This design was run with modified .lib files in place of the original ASAP7 PDK's. Gate delays, capacitances and power were changed (see the excerpt below), so these are not the results of the original ASAP7. The PDK's .lef, .gds and wire RC files are unchanged.

$ cat config.mk
export PLATFORM = asap7
export DESIGN_NAME = multi_packet_input_buffer
export DESIGN_NICKNAME = d
export VERILOG_FILES = /design/src/rtl/multi_packet_input_buffer_pkg.sv /design/src/rtl/multi_packet_input_buffer_circular_buffer.sv /design/src/rtl/multi_packet_input_buffer.sv
export SDC_FILE = /design/constraint.sdc
export NUM_CORES = 1
export LEC_CHECK = 0
export BUFFER_PORTS_ARGS = -buffer_cell BUFx4_ASAP7_75t_R
export CELL_PAD_IN_SITES_DETAIL_PLACEMENT = 0
export CELL_PAD_IN_SITES_GLOBAL_PLACEMENT = 1
export CORE_MARGIN = 1
export CORE_UTILIZATION = 30
export CORNER = TC
export CTS_BUF_LIST = BUFx4_ASAP7_75t_R BUFx8_ASAP7_75t_R
export CTS_CLUSTER_DIAMETER = 25
export DETAILED_ROUTE_END_ITERATION = 10
export GPL_TIMING_DRIVEN = 0
export PLACE_DENSITY = 0.67
export REMOVE_ABC_BUFFERS = 1
export SETUP_SLACK_MARGIN = 30.0
export SLEW_MARGIN = 5
export SYNTH_ARGS = -nofsm -noshare
export SYNTH_HDL_FRONTEND = slang
export SYNTH_SLANG_ARGS = --single-unit
export TC_NLDM_LIB_FILES = /design/modified/asap7sc7p5t_AO_RVT_TT_nldm_211120.lib /design/modified/asap7sc7p5t_INVBUF_RVT_TT_nldm_220122.lib /design/modified/asap7sc7p5t_OA_RVT_TT_nldm_211120.lib /design/modified/asap7sc7p5t_SIMPLE_RVT_TT_nldm_211120.lib /design/modified/asap7sc7p5t_SEQ_RVT_TT_nldm_220123.lib
$ cat constraint.sdc
# times in ps, capacitances in fF
create_clock -name clk -period 600 [get_ports clk]
set_input_delay 120 -clock clk [delete_from_list [all_inputs] [get_ports clk]]
set_output_delay 120 -clock clk [all_outputs]
set_load 2 [all_outputs]
$ cat src/rtl/multi_packet_input_buffer_pkg.sv
// Shared NoC flit/port types and helpers for the per-VC input buffer.
package multi_packet_input_buffer_pkg;
  localparam int unsigned VC_NUM  = 4;
  localparam int unsigned VC_SIZE = $clog2(VC_NUM);
  localparam int unsigned DATA_W  = 16;

  typedef enum logic [1:0] {HEAD, BODY, TAIL, HEADTAIL} flit_label_t;
  typedef enum logic [2:0] {LOCAL, NORTH, SOUTH, WEST, EAST} port_t;
  typedef enum logic [1:0] {IDLE, VA, SA} ib_state_t;

  typedef struct packed {
    flit_label_t         flit_label;
    logic [VC_SIZE-1:0]  vc_id;
    logic [DATA_W-1:0]   data;
  } flit_t;

  function automatic logic is_head(input flit_label_t l);
    return (l == HEAD) || (l == HEADTAIL);
  endfunction

  function automatic logic is_tail(input flit_label_t l);
    return (l == TAIL) || (l == HEADTAIL);
  endfunction
endpackage

$ cat src/rtl/multi_packet_input_buffer_circular_buffer.sv
// Circular flit store with occupancy count and on/off flow-control indication.
module circular_buffer
  import multi_packet_input_buffer_pkg::*;
#(
  parameter int unsigned BUFFER_SIZE    = 8,
  parameter int unsigned PIPELINE_DEPTH = 5
) (
  input  logic                             clk,
  input  logic                             rst,
  input  flit_t                            data_i,
  input  logic                             read_i,
  input  logic                             write_i,
  output flit_t                            data_o,
  output logic                             is_full_o,
  output logic                             is_empty_o,
  output logic                             on_off_o,
  output logic [$clog2(BUFFER_SIZE+1)-1:0] occupancy_o
);
  localparam int unsigned PTR_W = (BUFFER_SIZE > 1) ? $clog2(BUFFER_SIZE) : 1;
  localparam int unsigned CNT_W = $clog2(BUFFER_SIZE+1);
  // "on" while free slots exceed the in-flight margin of the upstream pipeline
  localparam int unsigned ON_LIMIT = (BUFFER_SIZE > PIPELINE_DEPTH) ? BUFFER_SIZE - PIPELINE_DEPTH : 0;

  flit_t            mem_q [BUFFER_SIZE];
  logic [PTR_W-1:0] rd_ptr_q, rd_ptr_d, wr_ptr_q, wr_ptr_d;
  logic [CNT_W-1:0] count_q, count_d;
  logic             do_read, do_write;

  always_comb begin
    do_read  = read_i && (count_q != '0);
    do_write = write_i && (count_q != CNT_W'(BUFFER_SIZE));
    rd_ptr_d = rd_ptr_q;
    wr_ptr_d = wr_ptr_q;
    count_d  = count_q;
    if (do_read)
      rd_ptr_d = (rd_ptr_q == PTR_W'(BUFFER_SIZE-1)) ? '0 : rd_ptr_q + 1'b1;
    if (do_write)
      wr_ptr_d = (wr_ptr_q == PTR_W'(BUFFER_SIZE-1)) ? '0 : wr_ptr_q + 1'b1;
    if (do_write && !do_read)
      count_d = count_q + 1'b1;
    else if (!do_write && do_read)
      count_d = count_q - 1'b1;
  end

  always_ff @(posedge clk or posedge rst) begin
    if (rst) begin
      rd_ptr_q <= '0;
      wr_ptr_q <= '0;
      count_q  <= '0;
    end else begin
      rd_ptr_q <= rd_ptr_d;
      wr_ptr_q <= wr_ptr_d;
      count_q  <= count_d;
    end
  end

  always_ff @(posedge clk) begin
    if (do_write)
      mem_q[wr_ptr_q] <= data_i;
  end

  assign data_o      = mem_q[rd_ptr_q];
  assign is_full_o   = (count_q == CNT_W'(BUFFER_SIZE));
  assign is_empty_o  = (count_q == '0);
  assign on_off_o    = (count_q < CNT_W'(ON_LIMIT));
  assign occupancy_o = count_q;
endmodule

$ cat src/rtl/multi_packet_input_buffer.sv
// Per-VC router input buffer: multi-packet flit queue, per-packet route FIFO and VA/SA head FSM.
module multi_packet_input_buffer
  import multi_packet_input_buffer_pkg::*;
#(
  parameter int unsigned BUFFER_SIZE    = 8,
  parameter int unsigned PIPELINE_DEPTH = 5,
  parameter int unsigned MAX_PACKETS    = 4,
  parameter bit          ATOMIC         = 1'b0
) (
  input  logic                             clk,
  input  logic                             rst,
  input  flit_t                            data_i,
  input  logic                             write_i,
  input  port_t                            out_port_i,
  input  logic                             read_i,
  input  logic [VC_SIZE-1:0]               vc_new_i,
  input  logic                             vc_valid_i,
  output flit_t                            data_o,
  output port_t                            out_port_o,
  output logic [VC_SIZE-1:0]               downstream_vc_o,
  output logic                             vc_request_o,
  output logic                             switch_request_o,
  output logic                             vc_allocatable_o,
  output logic                             credit_o,
  output logic                             is_full_o,
  output logic                             is_empty_o,
  output logic                             on_off_o,
  output logic [$clog2(BUFFER_SIZE+1)-1:0] occupancy_o,
  output logic [$clog2(MAX_PACKETS+1)-1:0] pkt_count_o,
  output logic                             error_o
);
  localparam int unsigned RF_DEPTH = ATOMIC ? 1 : MAX_PACKETS;
  localparam int unsigned RP_W     = (RF_DEPTH > 1) ? $clog2(RF_DEPTH) : 1;
  localparam int unsigned RC_W     = $clog2(RF_DEPTH+1);
  localparam int unsigned PKT_W    = $clog2(MAX_PACKETS+1);

  ib_state_t           state_q, state_d;
  port_t               route_q [RF_DEPTH];
  logic [RP_W-1:0]     rf_rd_q, rf_rd_d, rf_wr_q, rf_wr_d;
  logic [RC_W-1:0]     rf_cnt_q, rf_cnt_d;
  port_t               out_port_q, out_port_d;
  logic [VC_SIZE-1:0]  dvc_q, dvc_d;
  logic [PKT_W-1:0]    pkt_q, pkt_d;
  logic                in_pkt_q, in_pkt_d;
  logic                credit_q, alloc_q, err_q;
  logic                w_head, head_ok, write_acc, read_acc, tail_out;
  logic                rf_full, rf_empty, rf_push, rf_pop, bypass;
  flit_t               buf_data;

  circular_buffer #(
    .BUFFER_SIZE   (BUFFER_SIZE),
    .PIPELINE_DEPTH(PIPELINE_DEPTH)
  ) u_buf (
    .clk        (clk),
    .rst        (rst),
    .data_i     (data_i),
    .read_i     (read_acc),
    .write_i    (write_acc),
    .data_o     (buf_data),
    .is_full_o  (is_full_o),
    .is_empty_o (is_empty_o),
    .on_off_o   (on_off_o),
    .occupancy_o(occupancy_o)
  );

  always_comb begin
    w_head    = is_head(data_i.flit_label);
    rf_full   = (rf_cnt_q == RC_W'(RF_DEPTH));
    rf_empty  = (rf_cnt_q == '0);
    head_ok   = !in_pkt_q && !is_full_o && !rf_full;
    if (ATOMIC)
      head_ok = head_ok && is_empty_o && (state_q == IDLE);
    write_acc = write_i && (w_head ? head_ok : (in_pkt_q && !is_full_o));
    read_acc  = read_i && (state_q == SA) && !is_empty_o;
    tail_out  = read_acc && is_tail(buf_data.flit_label);
  end

  // A head arriving while the FIFO is empty in IDLE takes its route straight into
  // out_port; it is not also pushed, so it cannot be popped a second time later.
  always_comb begin
    state_d          = state_q;
    out_port_d       = out_port_q;
    dvc_d            = dvc_q;
    rf_pop           = 1'b0;
    bypass           = 1'b0;
    vc_request_o     = 1'b0;
    switch_request_o = 1'b0;
    case (state_q)
      IDLE: begin
        if (!rf_empty) begin
          state_d    = VA;
          out_port_d = route_q[rf_rd_q];
          rf_pop     = 1'b1;
        end else if (write_acc && w_head) begin
          state_d    = VA;
          out_port_d = out_port_i;
          bypass     = 1'b1;
        end
      end
      VA: begin
        vc_request_o = 1'b1;
        if (vc_valid_i) begin
          state_d = SA;
          dvc_d   = vc_new_i;
        end
      end
      SA: begin
        switch_request_o = !is_empty_o;
        if (tail_out)
          state_d = IDLE;
      end
      default: state_d = IDLE;
    endcase
  end

  always_comb begin
    rf_push  = write_acc && w_head && !bypass;
    rf_rd_d  = rf_rd_q;
    rf_wr_d  = rf_wr_q;
    rf_cnt_d = rf_cnt_q;
    if (rf_pop)
      rf_rd_d = (rf_rd_q == RP_W'(RF_DEPTH-1)) ? '0 : rf_rd_q + 1'b1;
    if (rf_push)
      rf_wr_d = (rf_wr_q == RP_W'(RF_DEPTH-1)) ? '0 : rf_wr_q + 1'b1;
    if (rf_push && !rf_pop)
      rf_cnt_d = rf_cnt_q + 1'b1;
    else if (!rf_push && rf_pop)
      rf_cnt_d = rf_cnt_q - 1'b1;

    pkt_d = pkt_q;
    if ((write_acc && w_head) && !tail_out)
      pkt_d = pkt_q + 1'b1;
    else if (!(write_acc && w_head) && tail_out)
      pkt_d = pkt_q - 1'b1;

    in_pkt_d = in_pkt_q;
    if (write_acc && (data_i.flit_label == HEAD))
      in_pkt_d = 1'b1;
    else if (write_acc && (data_i.flit_label == TAIL))
      in_pkt_d = 1'b0;
  end

  always_ff @(posedge clk or posedge rst) begin
    if (rst) begin
      state_q    <= IDLE;
      rf_rd_q    <= '0;
      rf_wr_q    <= '0;
      rf_cnt_q   <= '0;
      out_port_q <= LOCAL;
      dvc_q      <= '0;
      pkt_q      <= '0;
      in_pkt_q   <= 1'b0;
      credit_q   <= 1'b0;
      alloc_q    <= 1'b0;
      err_q      <= 1'b0;
    end else begin
      state_q    <= state_d;
      rf_rd_q    <= rf_rd_d;
      rf_wr_q    <= rf_wr_d;
      rf_cnt_q   <= rf_cnt_d;
      out_port_q <= out_port_d;
      dvc_q      <= dvc_d;
      pkt_q      <= pkt_d;
      in_pkt_q   <= in_pkt_d;
      credit_q   <= read_acc;
      alloc_q    <= tail_out;
      err_q      <= (write_i && !write_acc) || (read_i && !read_acc);
    end
  end

  always_ff @(posedge clk) begin
    if (rf_push)
      route_q[rf_wr_q] <= out_port_i;
  end

  always_comb begin
    data_o       = buf_data;
    data_o.vc_id = dvc_q;
  end

  assign out_port_o       = out_port_q;
  assign downstream_vc_o  = dvc_q;
  assign vc_allocatable_o = alloc_q;
  assign credit_o         = credit_q;
  assign pkt_count_o      = pkt_q;
  assign error_o          = err_q;
endmodule
$ cat asap7_excerpts/config.mk
# Excerpt of asap7/config.mk
# The design's config.mk overrides what is set with ?=.
export DONT_USE_CELLS          = *x1p*_ASAP7* *xp*_ASAP7*
export DONT_USE_CELLS          += SDF* ICG*
export PLACE_DENSITY ?= 0.60
export MIN_ROUTING_LAYER       ?= M2
export MIN_CLK_ROUTING_LAYER   ?= M4
export MAX_ROUTING_LAYER       ?= M7
$ cat asap7_excerpts/tech.lef
# Excerpt of asap7/lef/asap7_tech_1x_201209.lef
LAYER M2
  TYPE ROUTING ;
  DIRECTION HORIZONTAL ;
  WIDTH 0.018 ;
  PITCH 0.045 0.036 ;
END M2
LAYER M3
  TYPE ROUTING ;
  DIRECTION VERTICAL ;
  PITCH 0.036 ;
  WIDTH 0.018 ;
END M3
LAYER M4
  TYPE ROUTING ;
  DIRECTION HORIZONTAL ;
  PITCH 0.048 ;
  WIDTH 0.024 ;
END M4
LAYER M5
  TYPE ROUTING ;
  DIRECTION VERTICAL ;
  PITCH 0.048 ;
  WIDTH 0.024 ;
END M5
LAYER M6
  TYPE ROUTING ;
  DIRECTION HORIZONTAL ;
  PITCH 0.064 ;
  WIDTH 0.032 ;
END M6
LAYER M7
  TYPE ROUTING ;
  DIRECTION VERTICAL ;
  PITCH 0.064 ;
  WIDTH 0.032 ;
  TYPE ROUTING ;
  DIRECTION VERTICAL ;
END M7
# Excerpt of asap7/lef/asap7sc7p5t_28_R_1x_220121a.lef
SITE asap7sc7p5t
  CLASS CORE ;
  SIZE 0.054 BY 0.270 ;
END asap7sc7p5t
$ cat asap7_excerpts/setRC.tcl
# Excerpt of asap7/setRC.tcl
# Resistance in kohm and capacitance in fF, per um of wire. Final timing uses extracted values instead.
set_layer_rc -layer M2 -resistance 4.62311E-02 -capacitance 1.84542E-01
set_layer_rc -layer M3 -resistance 3.63251E-02 -capacitance 1.53955E-01
set_layer_rc -layer M4 -resistance 2.03083E-02 -capacitance 1.89434E-01
set_layer_rc -layer M5 -resistance 1.93005E-02 -capacitance 1.71593E-01
set_layer_rc -layer M6 -resistance 1.18619E-02 -capacitance 1.76146E-01
set_layer_rc -layer M7 -resistance 1.25311E-02 -capacitance 1.47030E-01
set_wire_rc -signal -resistance 3.23151E-02 -capacitance 1.73323E-01
set_wire_rc -clock -resistance 5.13971E-02 -capacitance 1.44549E-01
$ cat asap7_excerpts/modified/cells.lib
/* Modified .lib (not the original ASAP7 values) */
/* Excerpt of the modified library that the flow read. It holds, for a selection of cell families,
   the type with the most total area after synthesis of the first run. It also covers part of the
   worst setup path after synthesis of the first run. Some of that path's arcs have their delay
   table, with only the index points near the path's slews and loads. Where several tables fit an
   arc's edges, the slowest sets its delay; tables that set no delay on this path are left out.
   Further tables are examples, with their first few index points only. Units and nominal
   conditions, the same in each file, are given once. Everything else is left out. */
/* /design/modified/asap7sc7p5t_AO_RVT_TT_nldm_211120.lib (modified) */
library (asap7sc7p5t_AO_RVT_TT_nldm_211120) {
  delay_model : table_lookup;
  capacitive_load_unit (1,ff);
  leakage_power_unit : "1pW";
  time_unit : "1ps";
  voltage_unit : "1V";
  input_threshold_pct_fall : 50;
  input_threshold_pct_rise : 50;
  nom_voltage : 0.7;
  output_threshold_pct_fall : 50;
  output_threshold_pct_rise : 50;
  slew_lower_threshold_pct_fall : 10;
  slew_lower_threshold_pct_rise : 10;
  slew_upper_threshold_pct_fall : 90;
  slew_upper_threshold_pct_rise : 90;
  lu_table_template (delay_template_7x7_x1) {
    variable_1 : input_net_transition;
    variable_2 : total_output_net_capacitance;
  }
  power_lut_template (power_template_7x7_x1) {
    variable_1 : input_transition_time;
    variable_2 : total_output_net_capacitance;
  }
  cell (AO21x1_ASAP7_75t_R) {
    area : 0.08748;
    leakage_power () {
      value : 323.959;
    }
    pin (Y) {
      direction : output;
      function : "(A1 * A2) + (B)";
      internal_power () {
        related_pin : "B";
        when : "(!A1 * !A2)";
        rise_power (power_template_7x7_x1) {
          index_1 ("5, 10, 20");
          index_2 ("0.72, 1.44");
          values ( \
            "0.185972, 0.193432", \
            "0.178318, 0.185356", \
            "0.170818, 0.17675" \
          );
        }
      }
    }
    pin (A1) {
      direction : input;
      capacitance : 0.578266;
      rise_capacitance : 0.578266;
      fall_capacitance : 0.569378;
    }
    pin (A2) {
      direction : input;
      capacitance : 0.592821;
      rise_capacitance : 0.592821;
      fall_capacitance : 0.592394;
    }
    pin (B) {
      direction : input;
      capacitance : 0.593566;
      rise_capacitance : 0.58709;
      fall_capacitance : 0.593566;
    }
  }
  cell (AO221x1_ASAP7_75t_R) {
    area : 0.1458;
    pin (Y) {
      direction : output;
      function : "(A1 * A2) + (B1 * B2) + (C)";
      timing () {
        related_pin : "B1";
        timing_sense : positive_unate;
        timing_type : combinational;
        when : "(A1 * !A2 * B2 * !C)";
        cell_fall (delay_template_7x7_x1) {
          index_1 ("5, 10, 20");
          index_2 ("1.44, 2.88");
          values ( \
            "35.9646, 42.9506", \
            "37.4301, 44.4258", \
            "40.5695, 47.5646" \
          );
        }
      }
    }
    pin (A1) {
      direction : input;
      capacitance : 0.490786;
      rise_capacitance : 0.483518;
      fall_capacitance : 0.490786;
    }
    pin (A2) {
      direction : input;
      capacitance : 0.45511;
      rise_capacitance : 0.452808;
      fall_capacitance : 0.45511;
    }
    pin (B1) {
      direction : input;
      capacitance : 0.538549;
      rise_capacitance : 0.538351;
      fall_capacitance : 0.538549;
    }
    pin (B2) {
      direction : input;
      capacitance : 0.504352;
      rise_capacitance : 0.504352;
      fall_capacitance : 0.498581;
    }
    pin (C) {
      direction : input;
      capacitance : 0.500924;
      rise_capacitance : 0.494262;
      fall_capacitance : 0.500924;
    }
  }
}
/* /design/modified/asap7sc7p5t_INVBUF_RVT_TT_nldm_220122.lib (modified) */
library (asap7sc7p5t_INVBUF_RVT_TT_nldm_211120) {
  lu_table_template (delay_template_7x7_x1) {
    variable_1 : input_net_transition;
    variable_2 : total_output_net_capacitance;
  }
  cell (BUFx12f_ASAP7_75t_R) {
    area : 0.26244;
    pin (Y) {
      direction : output;
      function : "A";
      timing () {
        related_pin : "A";
        timing_sense : positive_unate;
        timing_type : combinational;
        cell_fall (delay_template_7x7_x1) {
          index_1 ("5, 10, 20");
          index_2 ("5.76, 11.52");
          values ( \
            "15.2779, 17.4968", \
            "17.0341, 19.259", \
            "20.3251, 22.5419" \
          );
        }
      }
    }
    pin (A) {
      direction : input;
      capacitance : 1.89773;
      rise_capacitance : 1.89773;
      fall_capacitance : 1.89654;
    }
  }
  cell (BUFx2_ASAP7_75t_R) {
    area : 0.0729;
    leakage_power () {
      value : 226.467;
    }
    pin (Y) {
      direction : output;
      function : "A";
    }
    pin (A) {
      direction : input;
      capacitance : 0.432766;
      rise_capacitance : 0.432766;
      fall_capacitance : 0.432726;
    }
  }
  cell (INVx1_ASAP7_75t_R) {
    area : 0.04374;
    leakage_power () {
      value : 93.109;
    }
    pin (Y) {
      direction : output;
      function : "!A";
      timing () {
        related_pin : "A";
        timing_sense : negative_unate;
        timing_type : combinational;
        cell_rise (delay_template_7x7_x1) {
          index_1 ("5, 10, 20");
          index_2 ("0.72, 1.44");
          values ( \
            "4.76593, 6.79046", \
            "6.00256, 8.01497", \
            "7.99931, 10.5353" \
          );
        }
      }
    }
    pin (A) {
      direction : input;
      capacitance : 0.539337;
      rise_capacitance : 0.539337;
      fall_capacitance : 0.539093;
    }
  }
}
/* /design/modified/asap7sc7p5t_OA_RVT_TT_nldm_211120.lib (modified) */
library (asap7sc7p5t_OA_RVT_TT_nldm_211120) {
  lu_table_template (delay_template_7x7_x1) {
    variable_1 : input_net_transition;
    variable_2 : total_output_net_capacitance;
  }
  cell (OA21x2_ASAP7_75t_R) {
    area : 0.10206;
    leakage_power () {
      value : 257.842;
    }
    pin (Y) {
      direction : output;
      function : "(A1 * B) + (A2 * B)";
      timing () {
        related_pin : "B";
        timing_sense : positive_unate;
        timing_type : combinational;
        when : "(A1 * !A2)";
        cell_rise (delay_template_7x7_x1) {
          index_1 ("10, 20");
          index_2 ("1.44, 2.88, 5.76");
          values ( \
            "19.2726, 22.3605, 27.7306", \
            "21.1952, 24.2781, 29.6385" \
          );
        }
      }
    }
    pin (A1) {
      direction : input;
      capacitance : 0.582418;
      rise_capacitance : 0.574502;
      fall_capacitance : 0.582418;
    }
    pin (A2) {
      direction : input;
      capacitance : 0.614136;
      rise_capacitance : 0.61312;
      fall_capacitance : 0.614136;
    }
    pin (B) {
      direction : input;
      capacitance : 0.601287;
      rise_capacitance : 0.601287;
      fall_capacitance : 0.593367;
    }
  }
}
/* /design/modified/asap7sc7p5t_SIMPLE_RVT_TT_nldm_211120.lib (modified) */
library (asap7sc7p5t_SIMPLE_RVT_TT_nldm_211120) {
  lu_table_template (delay_template_7x7_x1) {
    variable_1 : input_net_transition;
    variable_2 : total_output_net_capacitance;
  }
  power_lut_template (power_template_7x7_x1) {
    variable_1 : input_transition_time;
    variable_2 : total_output_net_capacitance;
  }
  cell (AND2x2_ASAP7_75t_R) {
    area : 0.08748;
    leakage_power () {
      value : 402.924;
    }
    pin (Y) {
      direction : output;
      function : "(A * B)";
      timing () {
        related_pin : "A";
        timing_sense : positive_unate;
        timing_type : combinational;
        cell_rise (delay_template_7x7_x1) {
          index_1 ("5, 10");
          index_2 ("1.44, 2.88, 5.76");
          values ( \
            "16.0897, 19.0566, 24.2114", \
            "17.0927, 20.0506, 25.2252" \
          );
        }
      }
    }
    pin (A) {
      direction : input;
      capacitance : 0.512326;
      rise_capacitance : 0.512326;
      fall_capacitance : 0.498309;
    }
    pin (B) {
      direction : input;
      capacitance : 0.557901;
      rise_capacitance : 0.557586;
      fall_capacitance : 0.557901;
    }
  }
  cell (FAx1_ASAP7_75t_R) {
    area : 0.20412;
    leakage_power () {
      value : 339.502;
    }
    pin (CON) {
      direction : output;
      function : "(!A * !B) + (!A * !CI) + (!B * !CI)";
      timing () {
        related_pin : "A";
        timing_sense : negative_unate;
        timing_type : combinational;
        cell_rise (delay_template_7x7_x1) {
          index_1 ("5, 10, 20");
          index_2 ("0.72, 1.44");
          values ( \
            "16.5149, 21.3595", \
            "17.8905, 22.7814", \
            "20.3521, 25.2368" \
          );
        }
      }
    }
    pin (SN) {
      direction : output;
      function : "(A * B * !CI) + (A * !B * CI) + (!A * B * CI) + (!A * !B * !CI)";
    }
    pin (A) {
      direction : input;
      capacitance : 1.77215;
      rise_capacitance : 1.76859;
      fall_capacitance : 1.77215;
    }
    pin (B) {
      direction : input;
      capacitance : 1.93681;
      rise_capacitance : 1.93598;
      fall_capacitance : 1.93681;
    }
    pin (CI) {
      direction : input;
      capacitance : 1.44963;
      rise_capacitance : 1.44753;
      fall_capacitance : 1.44963;
    }
  }
  cell (NAND2x1_ASAP7_75t_R) {
    area : 0.08748;
    leakage_power () {
      value : 115.869;
    }
    pin (Y) {
      direction : output;
      function : "(!A) + (!B)";
      timing () {
        related_pin : "B";
        timing_sense : negative_unate;
        timing_type : combinational;
        cell_rise (delay_template_7x7_x1) {
          index_1 ("10, 20");
          index_2 ("0.72, 1.44, 2.88");
          values ( \
            "9.85714, 12.7735, 18.471", \
            "12.9091, 16.2765, 21.972" \
          );
        }
      }
      internal_power () {
        related_pin : "B";
        rise_power (power_template_7x7_x1) {
          index_1 ("5, 10, 20");
          index_2 ("0.72, 1.44");
          values ( \
            "0.242369, 0.25201", \
            "0.232834, 0.240388", \
            "0.223401, 0.229149" \
          );
        }
      }
    }
    pin (A) {
      direction : input;
      capacitance : 1.04959;
      rise_capacitance : 1.04959;
      fall_capacitance : 1.01121;
    }
    pin (B) {
      direction : input;
      capacitance : 1.04975;
      rise_capacitance : 1.04817;
      fall_capacitance : 1.04975;
    }
  }
  cell (NOR2x1_ASAP7_75t_R) {
    area : 0.08748;
    leakage_power () {
      value : 202.695;
    }
    pin (Y) {
      direction : output;
      function : "(!A * !B)";
      timing () {
        related_pin : "A";
        timing_sense : negative_unate;
        timing_type : combinational;
        cell_rise (delay_template_7x7_x1) {
          index_1 ("5, 10, 20");
          index_2 ("0.72, 1.44, 2.88");
          values ( \
            "8.83134, 11.501, 16.7604", \
            "10.2621, 12.9529, 18.2395", \
            "12.5337, 15.5278, 20.8429" \
          );
        }
      }
    }
    pin (A) {
      direction : input;
      capacitance : 1.07146;
      rise_capacitance : 1.03121;
      fall_capacitance : 1.07146;
    }
    pin (B) {
      direction : input;
      capacitance : 1.08838;
      rise_capacitance : 1.08838;
      fall_capacitance : 1.08574;
    }
  }
  cell (OR3x1_ASAP7_75t_R) {
    area : 0.08748;
    leakage_power () {
      value : 162.01;
    }
    pin (Y) {
      direction : output;
      function : "(A) + (B) + (C)";
    }
    pin (A) {
      direction : input;
      capacitance : 0.585594;
      rise_capacitance : 0.585594;
      fall_capacitance : 0.583518;
    }
    pin (B) {
      direction : input;
      capacitance : 0.547531;
      rise_capacitance : 0.536326;
      fall_capacitance : 0.547531;
    }
    pin (C) {
      direction : input;
      capacitance : 0.547815;
      rise_capacitance : 0.535563;
      fall_capacitance : 0.547815;
    }
  }
  cell (OR4x1_ASAP7_75t_R) {
    area : 0.10206;
    pin (Y) {
      direction : output;
      function : "(A) + (B) + (C) + (D)";
      timing () {
        related_pin : "D";
        timing_sense : positive_unate;
        timing_type : combinational;
        cell_fall (delay_template_7x7_x1) {
          index_1 ("20, 40");
          index_2 ("0.72, 1.44");
          values ( \
            "47.4588, 52.3537", \
            "51.5534, 56.4341" \
          );
        }
      }
    }
    pin (A) {
      direction : input;
      capacitance : 0.590213;
      rise_capacitance : 0.590213;
      fall_capacitance : 0.586573;
    }
    pin (B) {
      direction : input;
      capacitance : 0.546336;
      rise_capacitance : 0.535663;
      fall_capacitance : 0.546336;
    }
    pin (C) {
      direction : input;
      capacitance : 0.542299;
      rise_capacitance : 0.531659;
      fall_capacitance : 0.542299;
    }
    pin (D) {
      direction : input;
      capacitance : 0.56156;
      rise_capacitance : 0.549244;
      fall_capacitance : 0.56156;
    }
  }
  cell (TIEHIx1_ASAP7_75t_R) {
    area : 0.04374;
    leakage_power () {
      value : 2.02548;
    }
    pin (H) {
      direction : output;
      function : "1";
    }
  }
  cell (XNOR2x2_ASAP7_75t_R) {
    area : 0.16038;
    leakage_power () {
      value : 387.921;
    }
    pin (Y) {
      direction : output;
      function : "(A * B) + (!A * !B)";
    }
    pin (A) {
      direction : input;
      capacitance : 1.03101;
      rise_capacitance : 1.0265;
      fall_capacitance : 1.03101;
    }
    pin (B) {
      direction : input;
      capacitance : 0.996769;
      rise_capacitance : 0.996769;
      fall_capacitance : 0.885916;
    }
  }
  cell (XOR2x2_ASAP7_75t_R) {
    area : 0.16038;
    pin (Y) {
      direction : output;
      function : "(A * !B) + (!A * B)";
      timing () {
        related_pin : "B";
        timing_sense : negative_unate;
        timing_type : combinational;
        when : "A";
        cell_fall (delay_template_7x7_x1) {
          index_1 ("5, 10, 20");
          index_2 ("1.44, 2.88");
          values ( \
            "21.539, 23.9699", \
            "22.4767, 24.9019", \
            "24.2226, 26.645" \
          );
        }
      }
    }
    pin (A) {
      direction : input;
      capacitance : 0.976087;
      rise_capacitance : 0.889496;
      fall_capacitance : 0.976087;
    }
    pin (B) {
      direction : input;
      capacitance : 1.03035;
      rise_capacitance : 1.03035;
      fall_capacitance : 1.0222;
    }
  }
}
/* /design/modified/asap7sc7p5t_SEQ_RVT_TT_nldm_220123.lib (modified) */
library (asap7sc7p5t_SEQ_RVT_TT_nldm_220123) {
  lu_table_template (delay_template_7x7) {
    variable_1 : input_net_transition;
    variable_2 : total_output_net_capacitance;
  }
  power_lut_template (passive_power_template_7x1) {
    variable_1 : input_transition_time;
  }
  cell (DFFHQNx1_ASAP7_75t_R) {
    area : 0.2916;
    leakage_power () {
      value : 328.524;
    }
    pin (QN) {
      direction : output;
      function : "IQN";
      timing () {
        related_pin : "CLK";
        timing_sense : non_unate;
        timing_type : rising_edge;
        cell_rise (delay_template_7x7) {
          index_1 ("5, 10, 20");
          index_2 ("0.72, 1.44, 2.88");
          values ( \
            "31.8822, 35.1958, 40.5925", \
            "33.0557, 36.373, 41.7709", \
            "35.2713, 38.5896, 43.9869" \
          );
        }
      }
    }
    pin (CLK) {
      direction : input;
      capacitance : 0.41302;
      rise_capacitance : 0.412786;
      fall_capacitance : 0.41302;
      internal_power () {
        when : "(!D * !QN)";
        fall_power (passive_power_template_7x1) {
          index_1 ("5, 10");
          values ( \
            "0.820587, 0.815679" \
          );
        }
      }
    }
    pin (D) {
      direction : input;
      capacitance : 0.486175;
      rise_capacitance : 0.486175;
      fall_capacitance : 0.483464;
    }
    ff (IQN,IQNN) {
      clocked_on : "CLK";
      next_state : "!D";
    }
  }
}
(results with the modified .lib)
# ---- Word-level counts from Yosys, hierarchy flattened
# Memory sizes are Yosys's and may differ from the RTL's.
# Index checks and enable logic that the tools add are counted.
dict set report op_classes {
  n_lt_le_gt_ge 1
  add_sub_neg 10
  reduce_logical 49
  eq_ne 17
  mux 31
}
# cell n
set ops {}
lappend ops {{3-bit two-way mux} 8}
lappend ops {{1-bit logical AND} 21}
lappend ops {{2-bit equality test (second input constant)} 7}
lappend ops {{1-bit two-way mux} 14}
lappend ops {{1-bit logical NOT} 13}
lappend ops {{3-bit by 1-bit adder with 3-bit output (second input constant)} 4}
lappend ops {{2-bit two-way mux} 6}
lappend ops {{3-bit equality test (second input constant)} 3}
lappend ops {{4-bit two-way mux} 2}
lappend ops {{2-bit nonzero test} 4}
lappend ops {{2-bit case mux with 3 select lines} 1}
lappend ops {{3-bit by 1-bit subtractor with 3-bit output (second input constant)} 2}
lappend ops {{2-bit by 1-bit adder with 2-bit output (second input constant)} 2}
lappend ops {{4-bit by 1-bit adder with 4-bit output (second input constant)} 1}
lappend ops {{4-bit equality test (second input constant)} 1}
lappend ops {{2-bit logical NOT} 2}
lappend ops {{4-bit logical NOT} 1}
lappend ops {{4-bit by 2-bit < comparator with 1-bit output (second input constant)} 1}
lappend ops {{2-bit != test (second input constant)} 2}
lappend ops {{4-bit != test (second input constant)} 1}
lappend ops {{2-bit AND reduction} 2}
lappend ops {{4-bit nonzero test} 1}
lappend ops {{4-bit by 1-bit subtractor with 4-bit output (second input constant)} 1}
lappend ops {{3-bit logical NOT} 1}
lappend ops {{other kinds (5)} 7}
dict set report totals {
  output_inout_bits 40
  mem_count 2
  wordCells 124
  inputBits 30
  ff_bits 31
  ramBits 172
}
# memory depth word_bits rd rd_clocked_by_memory_dff write_ports line
set mem_list {}
lappend mem_list {u_buf.mem_q 8 20 1 0 1 multi_packet_input_buffer_circular_buffer.sv:24} ;# flit_t mem_q [BUFFER_SIZE];
lappend mem_list {route_q 4 3 1 0 1 multi_packet_input_buffer.sv:38} ;# port_t route_q [RF_DEPTH];

# ---- Logic depth before layout (Yosys ltp)
# Gate-level depths: netlist of the first run.
dict set report depth {
  word_depth 16
  depth_mapped 10
}

# ---- Cells and area by module
# From an unflattened synthesis of the first run, not the netlist that was laid out.
dict set report hier_totals {
  cells_unflattened 1113
  hier_area_um2 145.013
}
# mod n_inst cells_each area_each_um2
set by_module_without_submodules {}
lappend by_module_without_submodules {circular_buffer 1 920 118.594}
lappend by_module_without_submodules {multi_packet_input_buffer 1 193 26.419}

# ---- Least setup slack after synthesis of the first run
# No wires, ideal clock.
dict set report synth_path {
  path_type {input to register}
  startpoint {in data_i[19] (netlist name)}
  endpoint {mem u_buf.mem_q[6][19] (netlist name)}
  cell_stages 8
  setup_slack_ps 244.3
  arrival_time_ps 345.4
  path_cell_list {XOR2x2 AO221x1 AO21x2 OR4x1 BUFx6f BUFx12f NAND2x1 OA21x2}
}
dict set report synth_via {
  elab_chain_cells 7
  elab_cells_between_ends 8
  classes_between {eq/ne: 1; mux: 3; reduce/logical: 4}
}
# item line
set synth_rtl {}
lappend synth_rtl {{from (decl)} multi_packet_input_buffer.sv:12} ;# input flit_t data_i,
lappend synth_rtl {{2-bit equality test or 2-bit logical NOT (tied branches)} multi_packet_input_buffer_pkg.sv:18} ;# return (l == HEAD) || (l == HEADTAIL);
lappend synth_rtl {{1-bit logical OR} multi_packet_input_buffer_pkg.sv:18}
lappend synth_rtl {{1-bit two-way mux} multi_packet_input_buffer.sv:73} ;# write_acc = write_i && (w_head ? head_ok : (in_pkt_q && !is_full_o));
lappend synth_rtl {{1-bit logical AND} multi_packet_input_buffer.sv:73}
lappend synth_rtl {{1-bit logical AND} multi_packet_input_buffer_circular_buffer.sv:31} ;# do_write = write_i && (count_q != CNT_W'(BUFFER_SIZE));
lappend synth_rtl {{1-bit two-way mux} multi_packet_input_buffer_circular_buffer.sv:58} ;# if (do_write)
lappend synth_rtl {{1-bit two-way mux (implied by the code)} multi_packet_input_buffer_circular_buffer.sv:59} ;# mem_q[wr_ptr_q] <= data_i;
lappend synth_rtl {{to (decl)} multi_packet_input_buffer_circular_buffer.sv:24}
# Several ways; a longest one is shown, not always the timed one.

# ---- The excerpt's cells in the synthesized netlist of the first run
# cell_type n total_area_um2
set synth_cells_by_type {}
lappend synth_cells_by_type {DFFHQNx1 156 45.490}
lappend synth_cells_by_type {AO21x1 138 12.072}
lappend synth_cells_by_type {NAND2x1 121 10.585}
lappend synth_cells_by_type {NOR2x1 108 9.448}
lappend synth_cells_by_type {OA21x2 79 8.063}
lappend synth_cells_by_type {INVx1 88 3.849}
lappend synth_cells_by_type {BUFx2 50 3.645}
lappend synth_cells_by_type {BUFx12f 11 2.887}
lappend synth_cells_by_type {XNOR2x2 17 2.726}
lappend synth_cells_by_type {OR3x1 23 2.012}
lappend synth_cells_by_type {AND2x2 12 1.050}
lappend synth_cells_by_type {FAx1 2 0.408}
lappend synth_cells_by_type {OR4x1 4 0.408}
lappend synth_cells_by_type {AO221x1 2 0.292}
lappend synth_cells_by_type {XOR2x2 1 0.160}
lappend synth_cells_by_type {TIEHIx1 1 0.044}
lappend synth_cells_by_type {{other types (18)} 191 29.597}
lappend synth_cells_by_type {total 1004 132.736}

# ---- Cell delays on the worst setup path before layout of the first run
# No wires, ideal clock.
dict set report synth_path_start {
  path_type {input to register}
  input_arrival_ps 120.0
}
# cell_type arc edges input_transition_ps output_load_fF arc_delay_ps
set synth_arcs {}
lappend synth_arcs {XOR2x2 B->Y rise->fall 0.0 1.13 20.1}
lappend synth_arcs {AO221x1 B1->Y fall->fall 8.8 1.77 38.7}
lappend synth_arcs {AO21x2 B->Y fall->fall 22.8 4.50 43.2}
lappend synth_arcs {OR4x1 D->Y fall->fall 25.2 0.97 50.3}
lappend synth_arcs {BUFx6f A->Y fall->fall 19.1 10.60 24.8}
lappend synth_arcs {BUFx12f A->Y fall->fall 15.8 10.50 20.8}
lappend synth_arcs {NAND2x1 B->Y fall->rise 10.9 0.60 9.7}
lappend synth_arcs {OA21x2 B->Y rise->rise 13.8 0.49 18.0}
dict set report synth_capture {
  arrival_time_ps 345.4
  required_ps 589.7
  setup_slack_ps 244.3
}

(results with the modified .lib)
==> impl_results.md, run 1 <==
* Status: finished, final reports clean
* Max Fclk at 1893 MHz
* Worst skew pair latency at 71 ps
* Synth top area cells: DFFHQNx1 34%, AO21x1 9.1%, DFFASRHQNx1 8.9%
* Die ar. at 530.6 sq um
* Synth cell count leaders: 156 x DFFHQNx1, 138 x AO21x1, 121 x NAND2x1
* Final period util at 0.8805
* Multi-input logic area at 61.92 sq um
* Synth Area per Inst at 0.1322 sq um
* Initial Util at 0.3039
* Starting DRT DRC Count at 150
* RSZ-0062 raised after global routing: false
* Count of input and output buffers at 67
* Worst-path clk slew at 17 ps
* Top cell type's share of synthesized area at 0.3427
* First-pass GRT wire length at 3900 um
* Total GRT Usage at 0.05827
* R2R depth at 9
* Busiest grt layer: M2
* Synthesized flop and latch total at 187
* PD cells at 19,650 mW/mm^2
* Vias/cell at 6.755
* Clock root buffer: BUFx4
* Hold Path Stages at 2
* Hold Path Class: register to register
* Slew HR at 0.4852
* Most frequent cell after synthesis: DFFHQNx1
* Leak at 200.3 nW
* DP Cell Count at 1,194
* Crit path launch type: register
* H-Tree Depth at 4
* Main synth FF type: DFFHQNx1
* DR vias at 8,275
* Register area at 57.24 sq um
* FF-to-FF setup slack at 188 ps
* Cell area after synthesis at 132.7 sq um
* Filler cells at 2,004
* Max IR drop VDD at 4.900 mV
* Crit-path max FO at 23
* Routability cong. at 0.5226
* Fin crit period at 528.3 ps
* CORE AREA at 436.7 sq um
* Hold_sp: u_buf.mem_q[6][8]
* Sequential area share after synthesis at 0.4312
* Fin cells at 1,225
* Slew @ Worst Pin at 164.7 ps
* Endpoints failing hold at 0
* Critical Path AT at 408 ps
* DRT antenna net count at 0
* Post-DP HPWL at 1692 um
* Share of cells above drive strength 1 at 0.2969
* Clock sink total at 187
* Routed WL per cell at 2.065 um
* Syn-to-layout area delta at 10.79%
* Type of the worst setup path: register to output pin
* Asr flop ratio synth at 0.1658
* Post-Syn Instances at 1,004
* Die Ht at 23.03 um
* GR Util M3 at 0.1039
* M2 Usage GRT at 0.1508
* Net total in the final layout at 1,093
* Gr ovfl total at 0
* CTS Buf Count at 17
* Final max-slew violation count at 0
* # IOs at 70
* CTS tree: done
* Hold Path Sink: u_buf.mem_q[6][8]
* Reg2reg end: pkt_count_o[2]
* First-pass DRT Iterations at 4
* Row count at 77
* Largest area contributor in the netlist: DFFHQNx1
* Vias in the first global route at 7,341
* DRC viols at 0
* Worst r2r src: u_buf.rd_ptr_q[0]
* # hold bufs at CTS at 0
* Nature of the critical path endpoint: output pin
* Die Wd at 23.03 um
* # diodes at 0
* Post-Route WL at 2530 um
* Finish-stage setup viols at 0
* Max Cap Viol at 0
* M4 usage at 0.01918
* CP required at 480 ps
* Core Util, Final at 0.3367
* Largest net degree at the start of global routing at 37
* Clock Skew at 4.385 ps
* Ys Warns at 1
* Clock tree buffer depth at 2
* Synth unique cells at 34
==> power breakdown <==
group          total [mW]  internal [mW]  leakage, nW  switching [mW]
clock network       0.257          0.132         9.29           0.125
registers            1.21           1.02         58.9           0.187
logic                1.43          0.988          132           0.439
==> area by class of cell <==
type / instances / area share
Clock buffer: 18 / 0.02092
Clock inverter: 11 / 0.01299
Inverter: 89 / 0.02667
Multi-Input combinational cell: 640 / 0.4211
Sequential cell: 187 / 0.3893
Tap cell: 154 / 0.03054
Tie cell: 31 / 0.009221
Timing Repair Buffer: 95 / 0.08933
==> placed cells by master, fill, tap and decap left out, drive strengths merged, types with 31 or more instances in the layout <==
master	synthesis	routed
BUF	87	113
INV	89	96
DFFASRHQN	31	31
NOR2	108	108
OA211	59	59
OA21	79	79
DFFHQN	156	156
TIEHI	1	31
NAND2	122	122
AO21	139	139
==> metrics by stage <==
step	total power, mW	setup TNS, ps	hold slack (ps)	setup slack [ps]	instance area (sq um)
2_1_floorplan	2.375	0	46.83	65.81	124.4
6_report	2.890	0	47.77	71.68	147.1
3_5_place_dp	2.657	0	47.76	90.07	141.5
5_1_grt	2.977	0	48.47	50.03	147.1
3_3_place_gp	2.614	-1745	47.81	-97.55	135.8
4_1_cts	2.902	0	47.90	67.90	146.5
==> worst max-delay path by stage <==
stage,from,to,slack [ps],cells after the start
after floorplan,u_buf.rd_ptr_q[1],data_o[0],66,4
after global placement,u_buf.rd_ptr_q[1],data_o[0],-98,5
after detailed placement,data_i[18],u_buf.mem_q[2][5],90,7
after CTS,u_buf.rd_ptr_q[0],data_o[3],68,7
after global routing,u_buf.rd_ptr_q[0],data_o[3],50,7
final,u_buf.rd_ptr_q[0],data_o[3],72,7
==> cells by family (layout without fill, tap and decap cells) <==
| logic type | Yosys count | in the layout | synth area share |
|---|---|---|---|
| adder cells (fa/ha/maj) | 2 | 2 | 0.003076 |
| buffers and inverters | 176 | 213 | 0.1019 |
| flip-flops | 187 | 187 | 0.4312 |
| other | 1 | 31 | 0.0003295 |
| AO/OA/AOI/OAI | 310 | 310 | 0.2347 |
| XOR/XNOR | 18 | 18 | 0.02175 |
| AND/OR/NAND/NOR | 310 | 310 | 0.2069 |
==> layer usage <==
metal	wire length, um	up-vias
M7	0	-
M6	0	0
M5	48	0
M4	161	28
M3	1114	283
M2	1206	4592
M1	-	3372
==> sequential cells by signal, summed over array words and instances, names as in the netlist, 3 cells and up <==
register           count
out_port_o             3
pkt_count_o            3
rf_cnt_q               3
route_q               12
u_buf.mem_q          144
u_buf.occupancy_o      4
u_buf.rd_ptr_q         3
u_buf.wr_ptr_q         3
==> worst max-delay path, stage by stage, from the launching register on <==
cell	delay, ps
DFFASRHQNx1	84
BUFx16f	40
BUFx12f	23
INVx1	47
OA211x2	56
OR3x1	35
OA21x2	17
BUFx4	25
==> repair_timing <==
action	in CTS	in global routing
gates resized for setup	1	0
setup buffers	0	0
setup endpoints to repair	16	0
hold endpoints to repair	0	0
Power figures use the tool's default switching activity.
==> run 2: changes to the inputs <==
--- a/config.mk
+++ b/config.mk
@@ -6,8 +6,6 @@
 export NUM_CORES = 1
 export LEC_CHECK = 0
 export BUFFER_PORTS_ARGS = -buffer_cell BUFx4_ASAP7_75t_R
-export CELL_PAD_IN_SITES_DETAIL_PLACEMENT = 0
-export CELL_PAD_IN_SITES_GLOBAL_PLACEMENT = 1
 export CORE_MARGIN = 1
 export CORE_UTILIZATION = 30
 export CORNER = TC
@@ -15,7 +13,7 @@
 export CTS_CLUSTER_DIAMETER = 25
 export DETAILED_ROUTE_END_ITERATION = 10
 export GPL_TIMING_DRIVEN = 0
-export PLACE_DENSITY = 0.67
+export PLACE_DENSITY = 0.59
 export REMOVE_ABC_BUFFERS = 1
 export SETUP_SLACK_MARGIN = 30.0
 export SLEW_MARGIN = 5
(results with the modified .lib)
==> run 2 against run 1 <==
Against the previous run: total power up 0.63%; global-route usage down 0.058 points; flip-flop and latch count unchanged; final cell count up 0.24%; largest cell class unchanged; design area up 0.35%; clock power up 7%; critical path depth unchanged; setup slack better by 13 ps; worst hold slack better by 0.056 ps; sequential share of layout area down 0.13 points.
==> impl_results.md, run 2 (synthesized netlist as in run 1, its figures left out) <==
* Status: finished, final reports clean
* Worst-path clk slew at 19 ps
* Share of cells above drive strength 1 at 0.2989
* Type of the worst setup path: register to output pin
* Endpoints failing hold at 0
* Flop pwr share at 0.411
* Sw Pwr at 761.8 uW
* Filler cells at 2,012
* Fin crit period at 515.8 ps
* Int Power at 2.146 mW
* Most common cell after layout, fill and taps aside: DFFHQNx1
* Switching share of power at 0.2620
* # IOs at 70
* Post-Place Setup Slack at 86.57 ps
* Max Cap Viol at 0
* Die ar. at 530.6 sq um
* Max Fclk at 1939 MHz
* Final setup margin at 84.21 ps
* Syn-to-layout area delta at 11.17%
* RSZ-0062 raised after global routing: false
* Comb power frac at 0.494
* Nature of the critical path endpoint: output pin
* Final period util at 0.8596
* WP depth at 7
* R2R depth at 9
* Crit-path max cell delay at 70 ps
* Clock tree buffer depth at 2
* DR vias at 8,322
* Critical path, cell by cell: BUFx12 -> BUFx12f -> INVx1 -> OA211x2 -> OR3x1 -> OA21x2 -> BUFx4
* Max FFs per register at 144
* M4 routed WL at 187 um
* First-pass GRT wire length at 3906 um
* M2 Wirelength at 1189 um
* FF-to-FF setup slack at 196 ps
* Gr ovfl total at 0
* Net total in the final layout at 1,093
* Vias/cell at 6.777
* Final max-slew violation count at 0
* Routability cong. at 0.5191
* CORE AREA at 436.7 sq um
* CP required at 480 ps
* DRT antenna net count at 0
* Crit-path max FO at 23
* CTS tree: done
* Post-DP HPWL at 1658 um
* Most frequent cells in the layout: 156 x DFFHQNx1, 138 x AO21x1, 121 x NAND2x1, 108 x NOR2x1, 87 x INVx1
* Max IR drop VDD at 5.378 mV
* CTS Buf Count at 17
* Hold_sp: u_buf.mem_q[6][8]
* Critical path's slowest cell: DFFASRHQNx1
* Clock Skew at 4.168 ps
* H-Tree Depth at 4
* Slew @ Worst Pin at 174.1 ps
* Vias in the first global route at 7,422
* Hold Path Sink: u_buf.mem_q[6][8]
* Register area at 57.24 sq um
* Starting DRT DRC Count at 189
* M3 wire len at 1097 um
* DRC viols at 0
* Initial Util at 0.3039
* Count of input and output buffers at 67
* Worst r2r src: u_buf.rd_ptr_q[0]
* Clk pwr share at 0.095
* Largest net degree at the start of global routing at 37
* Row count at 77
* # hold bufs at CTS at 0
* Worst hold slack at 47.82 ps
* Clock root buffer: BUFx4
* PD cells at 19,710 mW/mm^2
* Post-Route WL at 2514 um
* Pwr Total at 2.908 mW
* Hold Path Stages at 2
* Leak at 199.4 nW
* First-pass DRT Iterations at 3
* Critical Path AT at 396 ps
* Crit path launch type: register
* Setup_tns at 0 ps
* Slew HR at 0.4560
* Top reg by flops: u_buf.mem_q
* Family with the most delay on the worst path: buffers and inverters
* Clock sink total at 187
* Hold Path Class: register to register
* Die Wd at 23.03 um
* Multi-input logic area at 61.92 sq um
* Routed WL per cell at 2.047 um
* Bufs and invs on worst path at 4
* Reg2reg end: pkt_count_o[2]
* Finish-stage setup viols at 0
* Die Ht at 23.03 um
* # diodes at 0
* Worst skew pair latency at 72 ps
* Total GRT Usage at 0.05769
run 2: cell types whose count changed in the layout (fill, tap and decap cells not counted):
cell          change
INVx4             +1
CKINVDCx5p33      -3
INVx2             +1
BUFx12f           -7
INVx5             +1
CKINVDCx6p67      +2
BUFx12            +6
BUFx6f            +1
INVx3             -2
CKINVDCx8         +3
run 2: power groups by stage:
stage | logic, mW | registers [mW] | clock network (mW)
after floorplan | 1.14 | 1.24 | 0
after global placement | 1.34 | 1.27 | 0
after detailed placement | 1.44 | 1.22 | 0
after CTS | 1.44 | 1.20 | 0.281
after global routing | 1.49 | 1.21 | 0.292
final | 1.44 | 1.20 | 0.276
run 2: through the flow:
stage | util | cell area [sq um] | instances
2_1_floorplan | - | 124.4 | 947
3_3_place_gp | 0.3109 | 135.8 | 1168
3_5_place_dp | 0.3225 | 140.9 | 1192
4_1_cts | 0.3358 | 146.7 | 1224
5_1_grt | 0.3379 | 147.6 | 1228
6_report | 0.3379 | 147.6 | 1228
run 2: how the worst max path moves through the flow:
| stage | start | to |
|---|---|---|
| after global placement | u_buf.rd_ptr_q[1] | data_o[4] |
| after global routing | u_buf.rd_ptr_q[0] | data_o[3] |
| after detailed placement | data_i[18] | u_buf.mem_q[2][9] |
| final | u_buf.rd_ptr_q[0] | data_o[3] |
| after floorplan | u_buf.rd_ptr_q[1] | data_o[0] |
| after CTS | u_buf.rd_ptr_q[0] | data_o[3] |
run 2: area by class of cell:
cell class,count,share of cell area
multi-input cells,640,0.4196
flip-flops and latches,187,0.3879
repair buffers,95,0.08705
well taps,154,0.03043
inverters,89,0.02658
clock buffers,18,0.02085
clock inverters,14,0.01838
tie cells,31,0.009189
run 2: worst reg2reg max path: cells and delay by family (launching register included):
| kind | cells | stage delay (ps) |
|---|---|---|
| flops | 1 | 69 |
| simple gates | 1 | 47 |
| buf+inv | 4 | 144 |
| compound gates | 4 | 138 |
run 2: timing repair:
item / in CTS / in global routing
resized for setup: 1 / 0
setup buffers: 0 / 0
endpoints found under the setup margin: 16 / 0
run 2: metal layers:
layer / part of all wire / up-vias / global-route usage
M5: 0.016 / 0 / 0.01082
M6: 0 / 0 / 0
M3: 0.44 / 273 / 0.1027
M4: 0.074 / 34 / 0.02049
M7: 0 / - / 0
M2: 0.47 / 4640 / 0.1498
M1: - / 3375 / -
==> run 3: changes to the inputs <==
--- a/config.mk
+++ b/config.mk
@@ -13,7 +13,7 @@
 export CTS_CLUSTER_DIAMETER = 25
 export DETAILED_ROUTE_END_ITERATION = 10
 export GPL_TIMING_DRIVEN = 0
-export PLACE_DENSITY = 0.59
+export PLACE_DENSITY = 0.6
 export REMOVE_ABC_BUFFERS = 1
 export SETUP_SLACK_MARGIN = 30.0
 export SLEW_MARGIN = 5
==> constraint.sdc (replaced) <==
# times in ps, capacitances in fF
create_clock -name clk -period 430 [get_ports clk]
set_input_delay 86 -clock clk [delete_from_list [all_inputs] [get_ports clk]]
set_output_delay 86 -clock clk [all_outputs]
set_load 2 [all_outputs]
(results with the modified .lib)
==> run 3 against run 2 <==
Against the previous run: final cell count grew 0.49%; first-iteration DRC count shrank 28%; utilization grew 0.090 points; flip-flop and latch count is the same; wire length shrank 0.28%; clock power grew 37%; non-clock buffer count grew 6; clock-buffer cell count grew 3; via count grew 0.89%; setup slack lost 45 ps; global-route usage shrank 0.071 points; sequential power grew 38%.
==> impl_results.md, run 3 (synthesized netlist as in run 1, its figures left out) <==
* Gr ovfl total at 0
* R2R depth at 8
* Vias in the first global route at 7,327
* Type of the worst setup path: register to output pin
* Most frequent cells in the layout: 156 x DFFHQNx1, 138 x AO21x1, 121 x NAND2x1, 108 x NOR2x1, 85 x INVx1
* Share of cells above drive strength 1 at 0.3056
* Filler cells at 1,922
* Final period util at 0.9090
* Hold Path Stages at 2
* DR vias at 8,396
* Final max-slew violation count at 0
* # diodes at 0
* Leak at 200.7 nW
* Fin crit period at 390.9 ps
* Post-DP HPWL at 1641 um
* Worst-path clk slew at 17 ps
* Post-Route WL at 2507 um
* Max Cap Viol at 0
* Routed WL per cell at 2.032 um
* Net total in the final layout at 1,099
* DP Cell Count at 1,192
* CTS tree: done
* Top reg by flops: u_buf.mem_q
* Nature of the critical path endpoint: output pin
* Die Wd at 23.03 um
* Hold Path Sink: downstream_vc_o[1]
* PD cells at 27,600 mW/mm^2
* Fin cells at 1,234
* Worst skew pair latency at 72 ps
* Critical path's slowest cell: DFFASRHQNx1
* Most common cell after layout, fill and taps aside: DFFHQNx1
* Clock Skew at 4.233 ps
* Max IR drop VDD at 6.274 mV
* Pwr Total at 4.084 mW
* Max FFs per register at 144
* DRC viols at 0
* First-pass GRT wire length at 3858 um
* Clock sink total at 187
* H-Tree Depth at 4
* Total GRT Usage at 0.05698
* Top Metal Used: M5
* Largest net degree at the start of global routing at 37
* Bufs and invs on worst path at 3
* Critical path, cell by cell: BUFx6f -> BUFx16f -> NAND2x1 -> OA211x2 -> OR3x1 -> OA21x2 -> BUFx4
* First-pass DRT Iterations at 3
* Endpoints failing hold at 0
* CP required at 344 ps
* RSZ-0062 raised after global routing: false
* Clock tree buffer depth at 2
* Max Fclk at 2558 MHz
* Family with the most delay on the worst path: buffers and inverters
* Slew HR at 0.4781
* Initial Util at 0.3039
* Hold Path Class: input port to register
* Worst hold slack at 44.22 ps
* Starting DRT DRC Count at 137
* # IOs at 70
* M2 Wirelength at 1166 um
* Routability cong. at 0.5227
* Die Ht at 23.03 um
* Slew @ Worst Pin at 167.0 ps
* Crit-path max FO at 22
* Hold_sp: vc_new_i[1]
* Crit-path max cell delay at 50 ps
* Die ar. at 530.6 sq um
* Critical Path AT at 305 ps
* Crit path launch type: register
* Clock root buffer: BUFx4
* CORE AREA at 436.7 sq um
* M3 wire len at 1102 um
* M4 routed WL at 169 um
* FF-to-FF setup slack at 53 ps
* CTS Buf Count at 17
* Row count at 77
* Syn-to-layout area delta at 11.47%
* Finish-stage setup viols at 0
* Reg2reg end: u_buf.mem_q[0][13]
* Vias/cell at 6.804
* Status: finished, final reports clean
* Count of input and output buffers at 67
* Worst r2r src: u_buf.occupancy_o[1]
* DRT antenna net count at 0
[run 3: changes by cell type in the layout (fill, tap and decap cells not counted), sizes merged]
cell | previous run | this run
BUF | 113 | 122
INV | 97 | 96
CKINVDC | 6 | 4
[run 3: how the worst max path moves through the flow]
stage | endpoint | slack (ps) | cells past startpoint | start
after floorplan | data_o[0] | -70 | 4 | u_buf.rd_ptr_q[1]
after global placement | data_o[0] | -229 | 5 | u_buf.rd_ptr_q[1]
after detailed placement | u_buf.mem_q[2][0] | -45 | 7 | data_i[18]
after CTS | data_o[12] | 31 | 7 | u_buf.rd_ptr_q[0]
after global routing | data_o[6] | 31 | 6 | u_buf.rd_ptr_q[1]
final | data_o[9] | 39 | 7 | u_buf.rd_ptr_q[0]
[run 3: cell type report]
type                       count  area, sq um  share of cell area
tie                           31        1.356            0.009164
inverter                      89        4.257             0.02877
sequential                   187        57.24              0.3869
timing repair buffer         101        13.54             0.09154
clock buffer                  21        3.528             0.02385
clock inverter                11        1.604             0.01084
multi-input combinational    640        61.94              0.4186
tap                          154        4.491             0.03035
[run 3: what timing repair did]
item	CTS	global route
resized for setup	7	10
hold buffers	0	0
setup buffers	3	6
cloned	0	1
endpoints found under the setup margin	38	18
[run 3: metrics by stage]
step                        util  setup TNS, ps  setup slack, ps  instance area (sq um)
final                     0.3388              0            39.12                  148.0
after global placement    0.3109         -13472           -229.4                  135.8
after global routing      0.3388              0            30.97                  148.0
after CTS                 0.3362              0            30.74                  146.8
after floorplan                -          -1588           -70.19                  124.4
after detailed placement  0.3234          -1191           -44.51                  141.2
[run 3: per-layer routing]
| layer | global-route usage | vias to the layer above |
|---|---|---|
| M7 | 0 | - |
| M6 | 0 | 0 |
| M1 | - | 3387 |
| M3 | 0.1011 | 326 |
| M5 | 0.01672 | 0 |
| M2 | 0.1469 | 4640 |
| M4 | 0.01590 | 43 |
[run 3: report_power, final]
part	switching, mW	leakage (nW)	internal, mW
clock	0.174	10.1	0.205
combinational	0.647	132	1.40
sequential	0.236	58.9	1.42
total	1.06	201	3.03
